==> src/rtl/rca_pkg.sv <==
// Shared widths and result type for the ripple-carry adder result FIFO.
package rca_pkg;

  localparam int RCA_W = 4;
  localparam int RES_W = 5;

  typedef logic [RES_W-1:0] rca_res_t;

  function automatic rca_res_t pack_result(input logic c, input logic [RCA_W-1:0] s);
    return {c, s};
  endfunction

endpackage

==> src/rtl/rca_fifo_mem.sv <==
// DEPTH x RES_W register array: one synchronous write port, one asynchronous read port.
// Contents are deliberately not reset; the FIFO masks the read data while empty.
module rca_fifo_mem
  import rca_pkg::*;
#(
  parameter int unsigned DEPTH = 4,
  parameter int unsigned AW    = $clog2(DEPTH)
) (
  input  logic          clk,
  input  logic          we,
  input  logic [AW-1:0] waddr,
  input  rca_res_t      wdata,
  input  logic [AW-1:0] raddr,
  output rca_res_t      rdata
);

  rca_res_t mem_q [DEPTH];

  always_ff @(posedge clk) begin
    if (we) begin
      mem_q[waddr] <= wdata;
    end
  end

  assign rdata = mem_q[raddr];

endmodule

==> src/rtl/rca_result_fifo.sv <==
// Result FIFO for a 4-bit ripple-carry adder with a running accumulator.
// Define RCA_OVF_COUNT_EN to build the saturating carry-out counter behind ovf_cnt.
module rca_result_fifo
  import rca_pkg::*;
#(
  parameter int unsigned DEPTH = 4,
  parameter int unsigned ACC_W = 8
) (
  input  logic                   clk,
  input  logic                   rst,
  input  logic [RCA_W-1:0]       sum,
  input  logic                   cout,
  input  logic                   in_valid,
  output logic                   in_ready,
  output logic [RES_W-1:0]       out_data,
  output logic                   out_valid,
  input  logic                   out_ready,
  output logic [$clog2(DEPTH):0] count,
  input  logic                   acc_clr,
  output logic [ACC_W-1:0]       acc,
  output logic [7:0]             ovf_cnt
);

  localparam int unsigned AW = $clog2(DEPTH);
  localparam int unsigned CW = AW + 1;
  localparam logic [CW-1:0] FULL_CNT = CW'(DEPTH);

  logic [AW-1:0]    wr_ptr_q, wr_ptr_d;
  logic [AW-1:0]    rd_ptr_q, rd_ptr_d;
  logic [CW-1:0]    count_q, count_d;
  logic [ACC_W-1:0] acc_q, acc_d;
  logic [ACC_W-1:0] acc_add;
  rca_res_t         in_res;
  rca_res_t         head_res;
  logic             push;
  logic             pop;

  assign in_res  = pack_result(cout, sum);
  assign acc_add = ACC_W'(in_res);

  // Handshakes decode registered occupancy only, so a full FIFO refuses input even when popping.
  assign in_ready  = (count_q != FULL_CNT);
  assign out_valid = (count_q != '0);
  assign push      = in_valid && in_ready;
  assign pop       = out_valid && out_ready;

  always_comb begin
    wr_ptr_d = wr_ptr_q;
    rd_ptr_d = rd_ptr_q;
    count_d  = count_q;
    if (push) begin
      wr_ptr_d = wr_ptr_q + AW'(1);
    end
    if (pop) begin
      rd_ptr_d = rd_ptr_q + AW'(1);
    end
    case ({push, pop})
      2'b10:   count_d = count_q + CW'(1);
      2'b01:   count_d = count_q - CW'(1);
      default: count_d = count_q;
    endcase
  end

  // A clear coinciding with a push restarts the total at the pushed value.
  always_comb begin
    acc_d = acc_q;
    if (acc_clr) begin
      acc_d = push ? acc_add : '0;
    end else if (push) begin
      acc_d = acc_q + acc_add;
    end
  end

  always_ff @(posedge clk or posedge rst) begin
    if (rst) begin
      wr_ptr_q <= '0;
      rd_ptr_q <= '0;
      count_q  <= '0;
      acc_q    <= '0;
    end else begin
      wr_ptr_q <= wr_ptr_d;
      rd_ptr_q <= rd_ptr_d;
      count_q  <= count_d;
      acc_q    <= acc_d;
    end
  end

  rca_fifo_mem #(
    .DEPTH (DEPTH),
    .AW    (AW)
  ) u_mem (
    .clk   (clk),
    .we    (push),
    .waddr (wr_ptr_q),
    .wdata (in_res),
    .raddr (rd_ptr_q),
    .rdata (head_res)
  );

  assign out_data = out_valid ? head_res : '0;
  assign count    = count_q;
  assign acc      = acc_q;

`ifdef RCA_OVF_COUNT_EN
  logic [7:0] ovf_q, ovf_d;
  logic       ovf_hit;

  assign ovf_hit = push && cout;

  always_comb begin
    ovf_d = ovf_q;
    if (acc_clr) begin
      ovf_d = ovf_hit ? 8'd1 : 8'd0;
    end else if (ovf_hit && (ovf_q != 8'hFF)) begin
      ovf_d = ovf_q + 8'd1;
    end
  end

  always_ff @(posedge clk or posedge rst) begin
    if (rst) begin
      ovf_q <= '0;
    end else begin
      ovf_q <= ovf_d;
    end
  end

  assign ovf_cnt = ovf_q;
`else
  assign ovf_cnt = 8'd0;
`endif

endmodule

==> config.mk <==
export PLATFORM = asap7
export DESIGN_NAME = rca_result_fifo
export DESIGN_NICKNAME = d
export VERILOG_FILES = /design/src/rtl/rca_pkg.sv /design/src/rtl/rca_fifo_mem.sv /design/src/rtl/rca_result_fifo.sv
export SDC_FILE = /design/constraint.sdc
export NUM_CORES = 1
export LEC_CHECK = 0
export BUFFER_PORTS_ARGS = -buffer_cell BUFx2_ASAP7_75t_R
export CAP_MARGIN = 30
export CORE_AREA = 1.2 1.2 8.6 8.8
export CORNER = TC
export DETAILED_ROUTE_END_ITERATION = 8
export DIE_AREA = 0 0 9.8 10
export PLACE_DENSITY_LB_ADDON = 0.12
export REMOVE_ABC_BUFFERS = 1
export SLEW_MARGIN = 20
export SYNTH_ARGS = -nofsm -noshare
export SYNTH_HDL_FRONTEND = slang
export SYNTH_HIERARCHICAL = 1
export SYNTH_MINIMUM_KEEP_SIZE = 0
export SYNTH_SLANG_ARGS = --single-unit
==> constraint.sdc <==
# times in ps, capacitances in fF
create_clock -name clk -period 660 [get_ports clk]
set_input_delay 99 -clock clk [delete_from_list [all_inputs] [get_ports clk]]
set_output_delay 99 -clock clk [all_outputs]
set_load 2 [all_outputs]
# After elaboration in Yosys (flattened, before gate mapping)

Memories as Yosys holds them, arrays and structs flattened.
Index checks and enable logic that the tools add are counted.

Multiplexer cells: 7
Reductions and logical operators: 5
Equality and inequality tests: 3
Add/subtract/negate cells: 5

Operators by type and width:

| operator              | count |
|---|---|
| $mux W8               | 2 |
| $mux W5               | 2 |
| $add A8 B5 Y8         | 1 |
| $pmux W3 S2           | 1 |
| $add A2 B1 Y2 const B | 2 |
| $reduce_bool A2 Y1    | 2 |
| $add A3 B1 Y3 const B | 1 |
| $ne A3 B3 Y1 const B  | 1 |
| $reduce_bool A3 Y1    | 1 |
| $sub A3 B1 Y3 const B | 1 |
| $eq A2 B1 Y1 const B  | 1 |
| $eq A2 B2 Y1 const B  | 1 |
| $logic_and A1 B1 Y1   | 2 |
| $mux W1               | 2 |

Memories: 1
Flip-flop bits (word level): 15
Word-level logic and storage cells: 25
RAM bits: 20

Memories:

| name        | depth | width | rd ports | clocked after memory_dff | wr ports | RTL line           | source |
|---|---|---|---|---|---|---|---|
| u_mem.mem_q | 4     | 5     | 1        | 0                        | 1        | rca_fifo_mem.sv:17 | `rca_res_t mem_q [DEPTH];` |

# Longest topological paths before layout

Gate-level depths: netlist (run 1).

Word-level depth: 4
Gate-level depth with buffers: 11

# By module

Netlist (run 1), hierarchy kept.

Modules (own cells, without submodules):

| module          | area an instance (sq um) | times used | cells each |
|---|---|---|---|
| rca_result_fifo | 17.190                   | 1          | 138 |
| rca_fifo_mem    | 14.522                   | 1          | 116 |

# Worst setup path before layout (run 1)

OpenSTA, ideal clock, no wires.

Path type: input to register
Start point: input port sum[0]
End point: register acc_q[6], in the netlist acc[6]
Slack: 329.8 ps
Setup time: 18.8 ps
Stages on the path: 8
Required time: 641.2 ps
Data arrival time: 311.4 ps
Buffers on the path: 0
Path through: AND2x2 -> FAx1 -> INVx1 -> MAJx2 -> OA211x2 -> OA21x2 -> XNOR2x2 -> AND2x2

Cells in the longest elaborated chain, start to end: 3

RTL lines:

| what                   | RTL line              | source |
|---|---|---|
| start: declaration     | rca_result_fifo.sv:11 | `input logic [RCA_W-1:0] sum,` |
| $add A8 B5 Y8          | rca_result_fifo.sv:70 | `acc_d = acc_q + acc_add;` |
| $mux W8                | rca_result_fifo.sv:69 | `end else if (push) begin` |
| $mux W8                | rca_result_fifo.sv:67 | `if (acc_clr) begin` |
| end signal: assignment | rca_result_fifo.sv:79 | `acc_q <= '0;` |
| end signal: assignment | rca_result_fifo.sv:84 | `acc_q <= acc_d;` |
| end: declaration       | rca_result_fifo.sv:31 | `logic [ACC_W-1:0] acc_q, acc_d;` |

No other way between the ends. The select of a mux whose other input is x is not followed.
A chain may end at the register's enable or synchronous reset.

# Worst setup path after layout (run 1)

Start point: register rd_ptr_q[1]
End point: output port out_data[1]

Cells in the longest elaborated chain, start to end: 2

RTL lines:

| what                     | RTL line               | source |
|---|---|---|
| start: declaration       | rca_result_fifo.sv:29  | `logic [AW-1:0] rd_ptr_q, rd_ptr_d;` |
| start signal: assignment | rca_result_fifo.sv:82  | `rd_ptr_q <= rd_ptr_d;` |
| $mem_v2 Z4 W5            | -                      |  |
| via head_res[1]          | rca_result_fifo.sv:34  | `rca_res_t head_res;` |
| $mux W5                  | rca_result_fifo.sv:100 | `assign out_data = out_valid ? head_res : '0;` |
| end: declaration         | rca_result_fifo.sv:15  | `output logic [RES_W-1:0] out_data,` |

The timed path passes the listed nets, and every way through them passes these cells.

==> metrics, run 1 <==
status=finished, final reports clean; Core Rows=27; total number of vias=about 2,200; asr flop ratio synth=42.86%; Core ar.=53.54 um^2; Finished Core Util=roughly 66%; largest net degree at the start of global routing=26; Die Y=about 10 um; final instance area=35.24 um^2; CP arrival=about 320 ps; Worst-Margin Slew=roughly 170 ps; Clk pwr share=between 10% and 20%; synth cell count leaders=40 x INVx1, 20 x DFFHQNx1, 19 x NAND2x1; Die W=~9.8 um; Post-CTS Setup Bufs=0; I/O pins=36; Ant. Diodes=0; setup violators final=0; grt total ovfl=0; hold_buf cts=0; drt total wl=roughly 520 um; # resized after CTS=0; Critical Path RT=~560 ps; Final Slew Violations=0; CP Launch Type=flop; CP Class=flop to primary output; top area cells in the synthesized netlist=DFFHQNx1 18%, DFFASRHQNx1 18%, XNOR2x2 5.6%; Synth Instances=254; fin nets=roughly 300; VDD IR max=~2.4 mV; Power Dens Cells=around 10,000 nW/um^2; Synth Cell Area=about 32 um^2; Psw=approximately 130 uW; Seq pwr share=34.5%; Ys Warns=33; HP Class=flop to flop; Num CTS Buffers=5; Slew headroom=between 40% and 50%; drt via density=roughly 6.3; Detailed Routing Iterations Pass 1=4; CP Max Fanout=20; I/O Buffers=27; first-pass GRT wire length=between 800 and 900 um; area delta synth->final=11.12%; initial core utilization=roughly three fifths; DP HPWL=395.4 um; minimum clock period=approximately 420 ps; Clock Skew=4.903 ps; RSZ-0062 raised after global routing=false; Comb pwr share=52.0%; 1st-iter DRT viols=50; Int Pwr=approximately 240 uW; DRC errors left=0; H-tree Lvls=2; max cap viols=0; CTS tree=done; Critical Path Max Stage Delay=between 80 and 90 ps; LEAKAGE=~0.025 uW; fill cell total of the finished layout=~300; sequential share of the synthesized area=36.32%; Net Sw Frac=35.82%; Pwr Total=around 370 uW; Primary FF master, synth=DFFHQNx1; #FFs+latches synth=35; total track usage=under 10%; Routed Antenna Nets=0; area share of the largest cell type after synthesis=a little under a fifth; fraction of layout cells with a size suffix above 1=between 30 and 40%; Yosys cell types=38; DP Area=~34 um^2; Clock Sinks=35; setup TNS=0 ps; CTS max path bufs=2; syn avg cell area=about 0.12 um^2; Die Area=98.00 um^2; worst skew pair latency=52 ps; crit share post-route=roughly 64%; Worst setup EP type=primary output; mean routed wirelength per cell=1.519 um; Synth area leader=DFFHQNx1; number of global-route vias before repair=1,972; CP max-delay cell=INVx1; count leader, synth=INVx1; Fin Hold WS=66.02 ps; gpl congestion=between 0.5 and 0.6; Reg clk slew, reported paths=32 ps; worst-path cell chain=INVx1 > NAND2x1 > OA211x2 > AO21x1 > AND2x2 > BUFx2; fmax=roughly 2400 MHz; clock root cell=BUFx2; Hold Fails Final Rpt=0
[critical path: cells and delay by family, from the launching register on]
family	cells	cell delay [ps]
compound gates	2	63
buf+inv	2	101
flops	1	69
simple gates	2	37
[per-stage QoR]
| step | setup WS [ps] | std cells |
|---|---|---|
| finish | 237.3 | 345 |
| global placement | 293.6 | 337 |
| detailed placement | 288.9 | 337 |
| floorplan | 329.8 | 256 |
| CTS | 233.5 | 345 |
| global route | 218.2 | 345 |
[registers in the layout, indices dropped and copies added (netlist names)]
name / count
u_mem/mem_q: 20
acc: 8
count: 3
rd_ptr_q: 2
wr_ptr_q: 2
[power by group through the flow]
| stage | clock (uW) | sequential [uW] | combinational [uW] |
|---|---|---|---|
| 6_report | 49.7 | 127 | 191 |
| 5_1_grt | 52.1 | 128 | 201 |
| 4_1_cts | 50.6 | 127 | 192 |
| 3_5_place_dp | 0 | 130 | 192 |
| 3_3_place_gp | 0 | 129 | 190 |
| 2_1_floorplan | 0 | 127 | 159 |
[final cells by class]
class                           instances  area, um^2  share of cell area, %
Sequential cell                        35       11.52                  32.69
Timing Repair Buffer                   27       1.968                  5.585
Tap cell                               54       1.575                  4.468
Multi-Input combinational cell        154       16.13                  45.76
Inverter                               44       2.012                  5.710
Tie cell                               23       1.006                  2.855
Clock buffer                            8       1.035                  2.938
[layer usage]
metal	vias to the layer above	GRT usage, %	routed length (um)
M1	869	-	-
M2	1145	15.43	205
M3	125	12.58	240
M4	24	2.124	56
M5	0	2.425	21
M6	0	0	0
M7	-	0	0
[placed cells by master, fill, tap and decap left out, types with 5 or more instances in the layout]
| master | Yosys | final |
|---|---|---|
| DFFHQNx1 | 20 | 20 |
| NOR2x1 | 7 | 7 |
| TIEHIx1 | 1 | 15 |
| TIELOx1 | 1 | 8 |
| OR3x1 | 13 | 13 |
| BUFx2 | 11 | 32 |
| DFFASRHQNx1 | 15 | 15 |
| AO21x2 | 5 | 5 |
| AND2x2 | 18 | 18 |
| AND3x1 | 5 | 5 |
| AND4x1 | 5 | 5 |
| OA211x2 | 10 | 10 |
| AO21x1 | 15 | 15 |
| INVx1 | 40 | 40 |
| OA21x2 | 17 | 17 |
| XNOR2x2 | 11 | 11 |
| OR4x1 | 7 | 7 |
| NAND2x1 | 19 | 19 |
[final timing paths]
kind                                      to  slack, ps         startpoint  cells past startpoint
max                              out_data[1]        237        rd_ptr_q[1]                      6
min                        u_mem/mem_q[1][4]         66  u_mem/mem_q[1][4]                      2
max reg2reg                           acc[6]        331             acc[0]                      9
min reg2reg                u_mem/mem_q[1][4]         66  u_mem/mem_q[1][4]                      2
max in group asynchronous             acc[3]        558                rst                      2
min in group asynchronous        wr_ptr_q[1]         74                rst                      2
[cell families (layout without fill, tap and decap cells)]
group	Yosys count	after routing	share of synthesized area [%]
simple gates	82	82	24.23
buf+inv	63	79	12.55
flops	35	35	36.32
xor+xnor	12	12	6.115
fa+ha+maj	2	2	1.057
other cells	2	23	0.2759
compound gates	58	58	19.45
Power figures use the tool's default switching activity.
==> run 2, diff against run 1 <==
Settings changed: ABC_AREA set to 1, CORE_AREA 1.2 1.2 8.6 8.8 to 1.2 1.2 9.2 9.4, DIE_AREA 0 0 9.8 10 to 0 0 10.4 10.6.
Clock period 660 ps to 410 ps, I/O delays scaled along.
==> metrics, run 2 <==
HP Class=input port to flop; fraction of layout cells with a size suffix above 1=25.23% (-12 points); CP Class=flop to primary output; largest family of logic cells by synthesized area=simple AND/OR/NAND/NOR gates; VDD IR max=3.682 mV (+51%); XOR/XNOR Fraction of Synth Area=5.010% (-1.1 points); count leader, synth=OAI21x1; I/O Buffers=27 (unchanged); worst skew pair latency=51 ps (about the same); gpl congestion=0.5303 (-4.2%); CP arrival=286 ps (-38 ps); synth cell count leaders=50 x OAI21x1, 45 x INVx1, 37 x NOR2x1; hold_buf cts=0 (unchanged); Die W=10.40 um (+6.1%); register area=11.52 um^2 (unchanged); Die Y=10.60 um (+6.0%); #FFs+latches synth=35 (unchanged); CTS max path bufs=2 (unchanged); setup TNS=0 ps (unchanged); status=finished, final reports clean; crit share post-route=between 80% and 90%; minimum clock period=347.5 ps; Critical Path RT=349 ps (-213 ps); grt total ovfl=0 (unchanged); RSZ-0062 raised after global routing=false; area delta synth->final=11.09% (about the same); total number of vias=2,293 (+6.0%); DRC errors left=0 (unchanged); area of the multi-input gates=19.49 um^2 (+21%); Core Rows=29 (+7.4%); top area cells in the synthesized netlist=DFFHQNx1 16%, OAI21x1 16%, DFFASRHQNx1 16%; sequential share of the synthesized area=32.44% (-3.9 points); Hold Fails Final Rpt=0 (unchanged); clock root cell=BUFx2; most frequent cells in the layout=50 x OAI21x1, 45 x INVx1, 37 x NOR2x1; Final Slew Violations=0 (unchanged); fmax=2878 MHz; Synth Instances=285 (+12%); area share of the largest cell type after synthesis=16.43% (-2.0 points); drt via density=5.925 (-5.5%); Worst-Margin Slew=142.2 ps (-23.05 ps); CTS tree=done; Primary FF master, synth=DFFHQNx1; mean routed wirelength per cell=1.556 um (+2.4%); max cap viols=0 (unchanged); Yosys cell types=37 (-2.6%); Reg clk slew, reported paths=32 ps (about the same); Detailed Routing Iterations Pass 1=3 (-1); Synth area leader=DFFHQNx1; Num CTS Buffers=5 (unchanged); commonest non-fill, non-tap cell in the layout=OAI21x1; I/O pins=36 (unchanged); LEAKAGE=0.02602 uW (+2.2%); Ant. Diodes=0 (unchanged); adder-cell share of the synthesized area=0.9446% (-0.11 points); # resized after CTS=0 (unchanged); Ys Warns=33 (unchanged); number of global-route vias before repair=2,178 (+10%); 1st-iter DRT viols=37 (-26%); largest reg by FF count=u_mem/mem_q; Worst setup EP type=primary output; Synth Cell Area=35.50 um^2 (+12%); Compound-Gate Fraction of Synth Area=21.72% (+2.3 points); drt total wl=602 um (+15%); syn avg cell area=0.1246 um^2 (-0.23%); Die Area=110.2 um^2 (+12%); Clock Sinks=35 (unchanged); CP Max Fanout=13 (-35%); Slew headroom=55.55% (+7.2 points); H-tree Lvls=2 (unchanged); post-synthesis simple-gate area fraction=27.23% (+3.0 points); CP Launch Type=flop; Fin Hold WS=31.33 ps (-34.68 ps); fin nets=339 (+13%); slack of the critical path=62.51 ps (-174.8 ps); Power Dens Cells=16,790 nW/um^2 (+61%); DP HPWL=473.7 um (+20%); first-pass GRT wire length=1006 um (+16%); asr flop ratio synth=42.86% (unchanged); fill cell total of the finished layout=367 (+19%); initial core utilization=57.12% (-2.1 points); Routed Antenna Nets=0 (unchanged); Clock Skew=4.876 ps (-0.02752 ps); setup violators final=0 (unchanged); total track usage=7.074% (+0.40 points); largest net degree at the start of global routing=17 (-35%); Post-CTS Setup Bufs=0 (unchanged); pre-CTS setup slack=109.7 ps (-179.2 ps); Core ar.=62.15 um^2 (+16%); max reg flops=20 (unchanged)
-- run 2: metrics by stage --
step,cells,utilization (%),cell area [um^2],total power [uW]
after floorplan,291,-,34.80,539.5
after global placement,379,62.30,38.72,606.3
after detailed placement,379,62.30,38.72,610.1
after CTS,387,63.45,39.44,667.7
after global routing,387,63.45,39.44,693.1
final,387,63.45,39.44,662.1
-- run 2: routing by layer --
metal	share of wire [%]	track usage, %	wire length [um]	vias up
M6	0	0	0	0
M5	3.7	2.136	22	0
M2	40	16.69	243	1241
M1	-	-	-	927
M4	8.0	2.057	48	23
M3	48	13.53	288	102
M7	0	0	0	-
-- run 2: area by class of cell --
type                    count  share of cell area, %
repair buffers             30                  5.656
flip-flops and latches     35                  29.21
tie cells                  23                  2.551
well taps                  58                  4.288
clock buffers               8                  1.811
inverters                  57                  7.061
multi-input cells         176                  49.43
-- run 2: report_power, final --
group	total, uW	switching (uW)	internal (uW)
Combinational	395	241	154
Clock	60.0	32.7	27.3
Sequential	207	35.5	171
Total	662	310	352
-- run 2: kinds of logic (layout without fill, tap and decap cells) --
| logic type | Yosys count | after routing |
|---|---|---|
| AO/OA/AOI/OAI | 67 | 67 |
| XOR/XNOR | 11 | 11 |
| adder cells (fa/ha/maj) | 2 | 2 |
| buffers and inverters | 72 | 95 |
| flip-flops | 35 | 35 |
| other | 2 | 23 |
| AND/OR/NAND/NOR | 96 | 96 |
-- run 2: final timing paths --
kind	slack [ps]	cells after the start	end	from
setup / recovery	63	8	out_data[1]	rd_ptr_q[0]
hold / removal	31	2	acc[1]	in_valid
setup reg to reg	107	7	u_mem/mem_q[3][1]	count[1]
hold reg to reg	64	3	u_mem/mem_q[3][3]	u_mem/mem_q[3][3]
max in group asynchronous	343	2	acc[3]	rst
min in group asynchronous	35	2	count[1]	rst
-- run 2: critical path: stages (launching register included) --
cell	delay (ps)
DFFASRHQNx1	60
INVx1	11
BUFx3	34
INVx2	37
NOR2x1	22
NOR2x1	16
NOR2x1	12
AND2x2	19
BUFx2	20
